===== src/rtl/dii_package.sv =====
// Shared types for the DII flit interface.
package dii_package;

    localparam int DII_DATA_W = 16;

    // One flit on the wire: handshake valid, end-of-packet marker, payload.
    typedef struct packed {
        logic                  valid;
        logic                  last;
        logic [DII_DATA_W-1:0] data;
    } dii_flit;

endpackage


===== src/rtl/dii_pkt_buffer.sv =====
// Flit FIFO between two DII ports. With FULLPACKET=1 the output is held back
// until a complete packet is stored (or the buffer is full, so packets longer
// than the buffer still make progress); with FULLPACKET=0 it is cut-through.
// BUF_SIZE must be a power of two (>= 2) so the pointers wrap naturally.
// There is no empty bypass: a flit is visible on the output one cycle after
// it is written. All outputs are decoded from flops only.
module dii_pkt_buffer
    import dii_package::*;
#(
    parameter int BUF_SIZE   = 4,
    parameter int FULLPACKET = 1
) (
    input  logic                            clk,
    input  logic                            rst,
    input  dii_flit                         flit_in,
    output logic                            flit_in_ready,
    output dii_flit                         flit_out,
    input  logic                            flit_out_ready,
    output logic [$clog2(BUF_SIZE+1)-1:0]   packet_count
);

    localparam int PTR_W = $clog2(BUF_SIZE);
    localparam int CNT_W = $clog2(BUF_SIZE + 1);
    localparam int ENT_W = DII_DATA_W + 1;

    localparam logic [CNT_W-1:0] FULL_OCC = CNT_W'(BUF_SIZE);
    localparam logic [CNT_W-1:0] CNT_ONE  = CNT_W'(1);
    localparam logic [CNT_W-1:0] CNT_ZERO = CNT_W'(0);
    localparam logic [PTR_W-1:0] PTR_ONE  = PTR_W'(1);

    // Storage: {last, data} per entry, never reset (contents behind the
    // pointers are simply ignored after a reset).
    logic [ENT_W-1:0] mem_q [BUF_SIZE];

    logic [PTR_W-1:0] wr_ptr_q, wr_ptr_d;
    logic [PTR_W-1:0] rd_ptr_q, rd_ptr_d;
    logic [CNT_W-1:0] occ_q,    occ_d;
    logic [CNT_W-1:0] pkt_q,    pkt_d;

    logic             full_s;
    logic             empty_s;
    logic             out_valid_s;
    logic             wr_en_s;
    logic             rd_en_s;
    logic [ENT_W-1:0] head_s;
    logic [ENT_W-1:0] wr_data_s;

    // Status decode and output-release rule from the registered state.
    always_comb begin
        full_s  = (occ_q == FULL_OCC);
        empty_s = (occ_q == CNT_ZERO);
        if (empty_s) begin
            out_valid_s = 1'b0;
        end else if (FULLPACKET != 0) begin
            // Release only whole packets, unless the buffer is jammed full
            // with part of a packet that will never fit.
            out_valid_s = (pkt_q != CNT_ZERO) || full_s;
        end else begin
            out_valid_s = 1'b1;
        end
    end

    // Handshakes: ready depends only on stored occupancy, so a read in the
    // same cycle does not open a slot for a write while full.
    always_comb begin
        flit_in_ready = !full_s;
        wr_en_s       = flit_in.valid && !full_s;
        rd_en_s       = out_valid_s && flit_out_ready;
        wr_data_s     = {flit_in.last, flit_in.data};
        head_s        = mem_q[rd_ptr_q];
    end

    // Output flit: head entry when valid, all-zero otherwise.
    always_comb begin
        if (out_valid_s) begin
            flit_out = {1'b1, head_s};
        end else begin
            flit_out = '0;
        end
        packet_count = pkt_q;
    end

    // Next-state for pointers, occupancy and complete-packet count.
    always_comb begin
        wr_ptr_d = wr_ptr_q;
        rd_ptr_d = rd_ptr_q;
        occ_d    = occ_q;
        pkt_d    = pkt_q;

        if (wr_en_s) begin
            wr_ptr_d = wr_ptr_q + PTR_ONE;
        end else begin
            wr_ptr_d = wr_ptr_q;
        end

        if (rd_en_s) begin
            rd_ptr_d = rd_ptr_q + PTR_ONE;
        end else begin
            rd_ptr_d = rd_ptr_q;
        end

        case ({wr_en_s, rd_en_s})
            2'b10:   occ_d = occ_q + CNT_ONE;
            2'b01:   occ_d = occ_q - CNT_ONE;
            default: occ_d = occ_q;
        endcase

        // A packet completes when its last flit is written and leaves when
        // its last flit is read; both together cancel out.
        case ({wr_en_s && flit_in.last, rd_en_s && head_s[ENT_W-1]})
            2'b10:   pkt_d = pkt_q + CNT_ONE;
            2'b01:   pkt_d = pkt_q - CNT_ONE;
            default: pkt_d = pkt_q;
        endcase
    end

    // Control state registers with synchronous reset.
    always_ff @(posedge clk) begin
        if (rst) begin
            wr_ptr_q <= '0;
            rd_ptr_q <= '0;
            occ_q    <= '0;
            pkt_q    <= '0;
        end else begin
            wr_ptr_q <= wr_ptr_d;
            rd_ptr_q <= rd_ptr_d;
            occ_q    <= occ_d;
            pkt_q    <= pkt_d;
        end
    end

    // Storage write; flits offered while reset is high are dropped.
    always_ff @(posedge clk) begin
        if (!rst && wr_en_s) begin
            mem_q[wr_ptr_q] <= wr_data_s;
        end
    end

endmodule


===== config.mk =====
export PLATFORM = asap7
export DESIGN_NAME = dii_pkt_buffer
export DESIGN_NICKNAME = d
export VERILOG_FILES = /design/src/rtl/dii_package.sv /design/src/rtl/dii_pkt_buffer.sv
export SDC_FILE = /design/constraint.sdc
export NUM_CORES = 1
export LEC_CHECK = 0
export BUFFER_PORTS_ARGS = -buffer_cell BUFx2_ASAP7_75t_R
export CORE_ASPECT_RATIO = 1.25
export CORE_MARGIN = 0.5
export CORE_UTILIZATION = 50
export CORNER = TC
export DETAILED_ROUTE_END_ITERATION = 10
export PLACE_DENSITY = 0.71
export SYNTH_ARGS = -nofsm -noshare
export SYNTH_HDL_FRONTEND = slang
export SYNTH_SLANG_ARGS = --single-unit

===== constraint.sdc =====
# times in ps, capacitances in fF
create_clock -name clk -period 627 [get_ports clk]
set_input_delay 31.35 -clock clk [delete_from_list [all_inputs] [get_ports clk]]
set_output_delay 31.35 -clock clk [all_outputs]
set_load 5 [all_outputs]

==> results.md, run 1 <==
* Status: completed
* Worst setup path class: reg -> out
* RR Endpoint: packet_count[2]
* Dpl cells at 537
* Multi-input gate area at 27.2 sq um
* Global-route wire length before repair at 1470 um
* Num rows at 43
* Worst EP required at 596 ps
* Kind of cell adding the most delay to the critical path: flip-flops
* Distinct cell type count of the synthesized netlist at 30
* DR iter-0 viols at between 70 and 80
* CTS Sinks at 80
* Final WS setup at 214 ps
* Worst R2R Setup Slack at 268 ps
* Final setup violation count at 0
* Inserted Clock Buffers at 9
* Worst hold path class: in -> reg
* CP endpoint: flit_out[8]
* Share of cells above drive strength 1 at 0.344
* Synth top area share at 0.425
* Synth area leader: DFFHQNx1
* Critical path's largest stage delay at around 140 ps
* Slew headroom at 0.345
* GR Util M2 at 0.187
* Crit. End Element: output port
* Mean Syn Cell Area at between 0.1 and 0.15 sq um
* CP Cell Sequence: BUFx3 > NAND2x1 > OA211x2 > OA21x2 > BUFx2
* RSZ-0062 raised after global routing: false
* Final Max Slew Viols at 0
* Buffers plus inverters on the worst setup path at 2
* Postcts setup bufs at 0
* Max-cap viol count at 0
* Synth top area cells: DFFHQNx1 (42%), AO21x1 (11%), NOR2x1 (11%)
* Worst reg2reg path depth at 5
* Area grow syn2layout at 12.8%
* Largest net degree at the start of global routing at 48
* Detail Placement HPWL at 570 um
* DR vias at 3611
* DIE AREA at 132 sq um
* Seq/Total Area, Yosys at 0.425
* Register Area at 23.3 sq um
* Routed vias/inst at approximately 6.3
* Fmax at 2420 MHz
* #FFs+latches synth at 80
* Filler cell count at 601
* CP Launch Type: flop
* Yosys Warn Count at 1
* M3 usage at 0.177
* Antenna-violating nets left at 0
* TNS Setup at 0 ps
* Peak VDD IR at ~3.8 mV
* H-tree depth at 3
* WL/cell at 1.52 um
* Core area at 108 sq um
* Critical path arrival at 381 ps
* GR Layer Usage M4 at 0.0230
* Crit path max fanout at 47
* Boundary pin count at 43
* Clock Latency Late Sink at 63 ps
* Global-route usage over all layers at 0.0860
* Min cycle time layout at 413 ps
* Pin slew with the least headroom to its limit at 210 ps
* Root Buffer: BUFx4
* Final period util at 0.658
* Gr ovfl total at 0
* Syn Nets at 455
* WL final at 867 um
* I/O Buffers at 42
* Routability cong. at 0.512
* Clk slew on worst S/H paths at 25 ps
* Drt first pass iters at 3
* Worst slack, placed at 269 ps
* Chip Height at approximately 13 um
* Antenna diode count at 0
* Critical path depth at 5
* Cell area after synthesis at around 55 sq um
* # DRC at 0
* Slowest CP cell: DFFHQNx2
* Starting Density at 0.509
* Post-Synthesis Cells at approximately 430
* Vias in the first global route at about 3.5k
* PD cells at roughly 10000 nW/um^2
* Final Skew at 3.43 ps
* Fin. Hold Viols at 0
* Nets at roughly 500
* Max clock buf depth at 2
* Non-Filler Instances at 572
* Most Crowded Layer GR: M2
* Die Width at 10.4 um
* TritonCTS clock tree: built
* P_leak at around 0.05 uW
-- timing repair --
action,in CTS,in global routing
hold endpoints to repair,68,0
resized for setup,0,0
hold buffers,19,0
endpoints found under the setup margin,0,0
-- worst reg2reg max path, stage delays in order, from the launching register on --
cell	delay [ps]
DFFHQNx1	103
INVx1	74
OA211x2	76
OA221x2	45
AO32x1	34
AO21x2	24
-- per-stage QoR --
stage / hold slack (ps) / utilization / total power [uW] / cell area [sq um]
3_5_place_dp: 50.9 / 0.543 / 544 / 58.6
3_3_place_gp: 50.7 / 0.543 / 542 / 58.6
4_1_cts: 6.81 / 0.575 / 650 / 62.0
5_1_grt: 4.85 / 0.575 / 670 / 62.0
6_report: 7.62 / 0.575 / 647 / 62.0
2_1_floorplan: 26.1 / - / 510 / 54.9
-- cell families (layout without fill, tap and decap cells) --
group | Yosys count | after routing | share of synthesized area
buffers and inverters | 76 | 128 | 0.0799
xor gates and xnor gates | 7 | 7 | 0.0204
DFF | 80 | 80 | 0.425
and+or+nand+nor | 133 | 133 | 0.217
AOI/OAI and AO/OA | 138 | 138 | 0.258
-- layout make-up --
type / instances / share of cell area
clock buffers: 16 / 0.0325
flip-flops and latches: 80 / 0.377
well taps: 86 / 0.0405
inverters: 46 / 0.0325
repair buffers: 66 / 0.0788
multi-input cells: 278 / 0.439
-- cell usage after synthesis, drive strengths merged --
cell	count
AND2	12
XNOR2	7
AO21	71
OR3	2
AOI211	1
AND4	1
OA21	18
OAI21	4
OR2	4
AOI221	2
AO22	1
BUF	30
AO32	1
AND3	9
NOR2	67
OR4	1
OA211	37
DFFHQN	80
NAND2	36
INV	46
OR5	1
AOI21	2
OA221	1
-- power breakdown --
| part | internal [uW] | switching [uW] | total, uW |
|---|---|---|---|
| sequential | 240 | 48.0 | 288 |
| clock | 57.6 | 51.3 | 109 |
| combinational | 134 | 116 | 250 |
| total | 432 | 215 | 647 |
-- how the worst min path moves through the flow --
| stage | from | endpoint | cells past startpoint |
|---|---|---|---|
| after floorplan | rst | occ_q[1] | 1 |
| after global placement | rst | occ_q[1] | 2 |
| after detailed placement | rst | occ_q[1] | 2 |
| after CTS | flit_in[3] | mem_q[2][3] | 3 |
| after global routing | flit_in[3] | mem_q[1][3] | 3 |
| final | flit_in[3] | mem_q[1][3] | 3 |
-- layer usage --
| layer | vias up | wire length (um) |
|---|---|---|
| M2 | 1915 | 354 |
| M6 | 0 | 0 |
| M1 | 1526 | - |
| M4 | 38 | 49 |
| M5 | 0 | 26 |
| M7 | - | 0 |
| M3 | 132 | 437 |
-- sequential cells by signal, summed over array words and instances (netlist names), named ones only --
signal and count:
rd_ptr_q 2, wr_ptr_q 2, occ_q 3, packet_count 3, mem_q 68
-- cell usage in the layout, fill, tap and decap left out, types with 3 or more instances in the layout --
cell / Yosys / layout
BUFx2: 21 / 62
BUFx4f: 0 / 5
BUFx4: 0 / 9
NOR2x1: 67 / 67
DFFHQNx1: 80 / 79
NAND2x1: 35 / 35
XNOR2x2: 7 / 7
INVx1: 46 / 46
OR2x2: 3 / 3
AND3x1: 7 / 7
AO21x1: 70 / 70
OAI21x1: 4 / 4
OA21x2: 18 / 18
BUFx3: 8 / 5
OA211x2: 37 / 37
AND2x2: 12 / 12
No activity file was read; power rests on OpenSTA's default activity.
==> run 2, diff against run 1 <==
clock period = 410 ps   (was 627 ps; I/O delays follow)
==> results.md, run 2 (synthesis gave the netlist of run 1 again) <==
* Detail Placement HPWL at 582 um
* Slowest CP cell: OA211x2
* Largest net degree at the start of global routing at 65
* Peak VDD IR at 5.49 mV
* Postcts setup bufs at 0
* Min cycle time layout at 344 ps
* Chip Height at ~13 um
* Inserted Clock Buffers at 9
* Nets at 524
* Commonest cells after routing, fill and taps aside: BUFx2 (81), DFFHQNx1 (79), AO21x1 (70)
* Status: completed
* Max Used Layer: M5
* Fmax at 2910 MHz
* Root Buffer: BUFx4
* Antenna diode count at 0
* Filler cell count at 602
* Kind of cell adding the most delay to the critical path: buffers and inverters
* Clock Latency Late Sink at 63 ps
* Vias in the first global route at 3594
* Crit. End Element: output port
* Sw Pwr at 328 uW
* Biggest register: mem_q
* Final total power at approximately 980 uW
* I/O Buffers at 42
* Non-Filler Instances at 593
* Fin. Hold Viols at 0
* CP Cell Sequence: BUFx3 > INVx1 > OA211x2 > OA21x2 > BUFx2
* DR iter-0 viols at between 80 and 90
* Num rows at 43
* Sequential share of power at 0.443
* Critical path arrival at 324 ps
* # DRC at 0
* Slew headroom at 0.538
* CTS Sinks at 80
* Core area at between 100 and 150 sq um
* WL final at between 800 and 900 um
* Pin slew with the least headroom to its limit at 148 ps
* RSZ-0062 raised after global routing: false
* TritonCTS clock tree: built
* Commonest non-fill, non-tap cell in the layout: BUFx2
* Max reg flops at 68
* Global-route usage over all layers at 0.0876
* Boundary pin count at 43
* Global-route wire length before repair at 1520 um
* PD cells at 15400 nW/um^2
* Antenna-violating nets left at 0
* Routed vias/inst at 6.23
* Starting Density at 0.509
* TNS Setup at 0 ps
* Cell Int Power at 648 uW
* Final Max Slew Viols at 0
* Critical path's largest stage delay at 69 ps
* Final setup violation count at 0
* Crit path max fanout at 18
* Die Width at 10.4 um
* Register Area at 23.3 sq um
* Clk slew on worst S/H paths at 23 ps
* Logic pwr share at 0.407
* Area grow syn2layout at 15.5%
* Worst EP required at 390 ps
* Dpl cells at 541
* Drt first pass iters at 4
* Max-cap viol count at 0
* Final Skew at 3.96 ps
* Gr ovfl total at 0
* P_leak at 0.0526 uW
* Hold Buf Count CTS at 36
* Clock power frac at 0.150
* CTS resizes at 0
* Max clock buf depth at 2
* Share of cells above drive strength 1 at 0.371
* H-tree depth at 3
* Buffers plus inverters on the worst setup path at 3
* WL M4 at 47 um
* DIE AREA at 132 sq um
* Worst setup path class: reg -> out
* Worst hold path class: in -> reg
* M2 WL at 375 um
* Min Hold Slack at 3.93 ps
* Multi-input gate area at about 27 sq um
* Final period util at 0.839
* WL/cell at 1.51 um
* Routability cong. at 0.518
* DR vias at 3692
* CP Launch Type: flop
* Switching part of the total at 0.336
* M3 WL at 451 um
==> run 2: layer usage <==
metal / vias to the layer above / GRT usage
M4: 35 / 0.0255
M7: - / 0
M5: 0 / 0.0275
M3: 115 / 0.179
M2: 1973 / 0.195
M1: 1569 / -
M6: 0 / 0
==> run 2: tightest hold or removal path, delay by kind of cell <==
family | cells | cell delay, ps
AOI/OAI and AO/OA | 1 | 7
buffers and inverters | 3 | 55
==> run 2: power groups by stage <==
stage / clock network, uW / logic [uW] / registers (uW)
2_1_floorplan: 0 / 344 / 435
3_3_place_gp: 0 / 389 / 442
3_5_place_dp: 0 / 392 / 443
4_1_cts: 149 / 399 / 433
5_1_grt: 156 / 417 / 438
6_report: 147 / 397 / 432
==> run 2: cell type report <==
| class | instances | area share |
|---|---|---|
| flip-flops and latches | 80 | 0.368 |
| well taps | 86 | 0.0395 |
| clock inverters | 1 | 0.00161 |
| inverters | 46 | 0.0317 |
| multi-input cells | 278 | 0.429 |
| clock buffers | 14 | 0.0251 |
| repair buffers | 88 | 0.105 |
==> run 2: metrics by stage <==
stage / cell area [sq um] / setup WS [ps] / util
6_report: 63.4 / 65.9 / 0.588
3_5_place_dp: 59.0 / 98.1 / 0.547
3_3_place_gp: 59.0 / 101 / 0.547
4_1_cts: 63.3 / 60.0 / 0.587
5_1_grt: 63.4 / 45.0 / 0.588
2_1_floorplan: 54.9 / 134 / -
==> run 2: final timing paths <==
path	from	to	slack, ps	depth (start not counted)
setup / recovery	flop	flit_out[16]	66	5
hold reg to reg	mem_q[2][15]	mem_q[2][15]	67	2
setup reg to reg	occ_q[0]	packet_count[2]	97	5
hold / removal	rst	occ_q[1]	4	4
==> run 3, diff against run 2 <==
ABC_AREA = 1   (was unset)
PLACE_DENSITY = 0.73   (was 0.71)
clock period = 310 ps   (was 410 ps; I/O delays follow)
==> results.md, run 3 <==
* Antenna-violating nets left at 0
* Final Max Slew Viols at 0
* Routed vias/inst at 5.92
* Worst slack, placed at 27.9 ps
* Detail Placement HPWL at 631 um
* Drt first pass iters at 3
* Worst hold start: flit_in[3]
* WHS Endpoint: mem_q[2][3]
* Mean Syn Cell Area at 0.121 sq um
* Post-synth top cells: INVx1 (96), OA21x2 (90), DFFHQNx1 (80)
* Final total power at slightly below 1000 uW
* Global-route wire length before repair at 1590 um
* Final WS setup at 12.2 ps
* Status: completed
* PD cells at 14800 nW/um^2
* Pin slew with the least headroom to its limit at 71.6 ps
* Antenna diode count at 0
* Post-layout util at 0.574
* Crit-path most repeated cell: OA21x2
* Fmax at 3360 MHz
* Sw Pwr at between 200 and 300 uW
* Yosys Warn Count at 1
* Boundary pin count at 43
* Worst hold path class: in -> reg
* Min cycle time layout at roughly 300 ps
* Gr ovfl total at 0
* Dpl cell area at 62.7 sq um
* #FFs+latches synth at 80
* Max reg flops at 68
* RR Endpoint: mem_q[2][13]
* TritonCTS clock tree: built
* Sequential share of power at 0.482
* Critical path arrival at 282 ps
* Worst reg2reg path depth at 7
* Final period util at 0.961
* Worst EP required at 295 ps
* Async set-reset flop share out of synthesis at 0
* # DRC at 0
* Clock power frac at 0.206
* I/O Buffers at 42
* Hold path depth at 4
* Buffers plus inverters on the worst setup path at 3
* Crit path max fanout at 18
* Starting Density at 0.517
* CP Launch Type: flop
* Synth top area share at 0.393
* Vias in the first global route at 3703
* Nets at 563
* Slowest CP cell: DFFHQNx1
* Top-count cell post-synth: INVx1
* DR vias at between 3k and 4k
* Chip Height at approximately 13 um
* DR iter-0 viols at 78
* Cell Int Power at 698 uW
* P_leak at ~0.063 uW
* Commonest cells after routing, fill and taps aside: INVx1 (96), OA21x2 (90), DFFHQNx1 (80)
* RR Startpoint: occ_q[1]
* WL/cell at 1.47 um
* Largest net degree at the start of global routing at 35
* CTS Sinks at 80
* Core area at 115 sq um
* Biggest register: mem_q
* DIE AREA at 142 sq um
* Worst R2R Setup Slack at 31 ps
* WL final at 936 um
* Global-route usage over all layers at 0.0878
* Area grow syn2layout at 10.9%
* Share of cells above drive strength 1 at 0.444
* Seq/Total Area, Yosys at 0.393
* Clock Latency Late Sink at 63 ps
* Fin. Hold Viols at 0
* Main flop type after synthesis: DFFHQNx1
* CP Cell Sequence: INVx2 > BUFx6f > OA21x2 > OA21x2 > OA21x2 > BUFx2
* Critical path's largest stage delay at 69 ps
* Worst setup path class: reg -> out
* Cell area after synthesis at slightly below 60 sq um
* Synth top area cells: DFFHQNx1 (39%), OA21x2 (15%), NOR2x1 (10%)
* Synth area leader: DFFHQNx1
* Root Buffer: BUFx4
* Crit. End Element: output port
* Max-cap viol count at 0
* H-tree depth at 3
* Logic pwr share at 0.312
* Switching part of the total at 0.282
* Die Width at 10.7 um
* Min Hold Slack at 2.66 ps
* Kind of cell adding the most delay to the critical path: buffers and inverters
* Inserted Clock Buffers at 9
* Post-Synthesis Cells at 489
* Non-Filler Cell Area, Final at 65.9 sq um
* Clk slew on worst S/H paths at 24 ps
* Max clock buf depth at 2
* Peak VDD IR at 4.61 mV
* Final setup violation count at 0
* Distinct cell type count of the synthesized netlist at 27
* Num rows at 44
* Filler cell count at 624
* Final Skew at 3.51 ps
* Slew headroom at 0.776
* Commonest non-fill, non-tap cell in the layout: INVx1
* Syn Nets at around 500
* Routability cong. at 0.509
-- run 3: cell count changes after synthesis, moves of 8 or more --
cell     delta
OA21x2     +72
AO21x1     -54
INVx1      +50
AO21x2     +47
OA211x2    -37
NAND2x1    -18
BUFx2      -10
AND2x2      -8
-- run 3: cells by family (layout without fill, tap and decap cells) --
group	count (synthesis)	in the layout	share of synthesized area
compound gates	169	169	0.291
buf+inv	128	186	0.139
simple gates	110	110	0.172
flops	80	80	0.393
xor+xnor	2	2	0.00565
-- run 3: power by group through the flow --
stage | sequential [uW] | clock (uW) | combinational, uW
floorplan | 481 | 0 | 266
global placement | 484 | 0 | 291
detailed placement | 484 | 0 | 293
CTS | 470 | 202 | 300
global route | 473 | 212 | 320
finish | 469 | 200 | 304
-- run 3: tightest hold or removal path, stage by stage --
cell    delay (ps)
BUFx2           15
INVx1           18
NOR2x1          16
AO21x1          18
-- run 3: worst max-delay path by stage --
stage	end	depth (start not counted)
6_report	flit_out[0]	6
5_1_grt	flit_out[0]	6
4_1_cts	flit_out[9]	6
3_5_place_dp	mem_q[2][12]	7
3_3_place_gp	mem_q[2][15]	7
2_1_floorplan	mem_q[3][16]	8
-- run 3: area by class of cell --
type,count,area [sq um],area share
clock buffer,15,1.71,0.0259
clock inverter,1,0.0729,0.00111
inverter,99,4.39,0.0666
multi-input combinational,281,27.8,0.422
sequential,80,23.3,0.354
tap,88,2.57,0.0390
timing repair buffer,71,6.01,0.0912
-- run 3: layer usage --
layer  part of all wire  up-vias  track usage  wire length [um]
M7                    0        -            0                 0
M6                    0        0            0                 0
M5                0.027        0       0.0285                25
M4                0.054       32       0.0222                51
M3                 0.51      115        0.175               481
M2                 0.40     1987        0.201               378
M1                    -     1625            -                 -
-- run 3: timing repair --
item,CTS,global route
hold buffers,6,0
setup endpoints to repair,17,17
pin swaps,1,1
resized for setup,2,6
setup buffers,4,4
endpoints found under the hold margin,9,0
gates cloned,0,0
-- run 3: stage by stage --
stage          cells  TNS [ps]
3_5_place_dp     605         0
6_report         635         0
2_1_floorplan    489         0
4_1_cts          631         0
3_3_place_gp     605         0
5_1_grt          635    -0.881
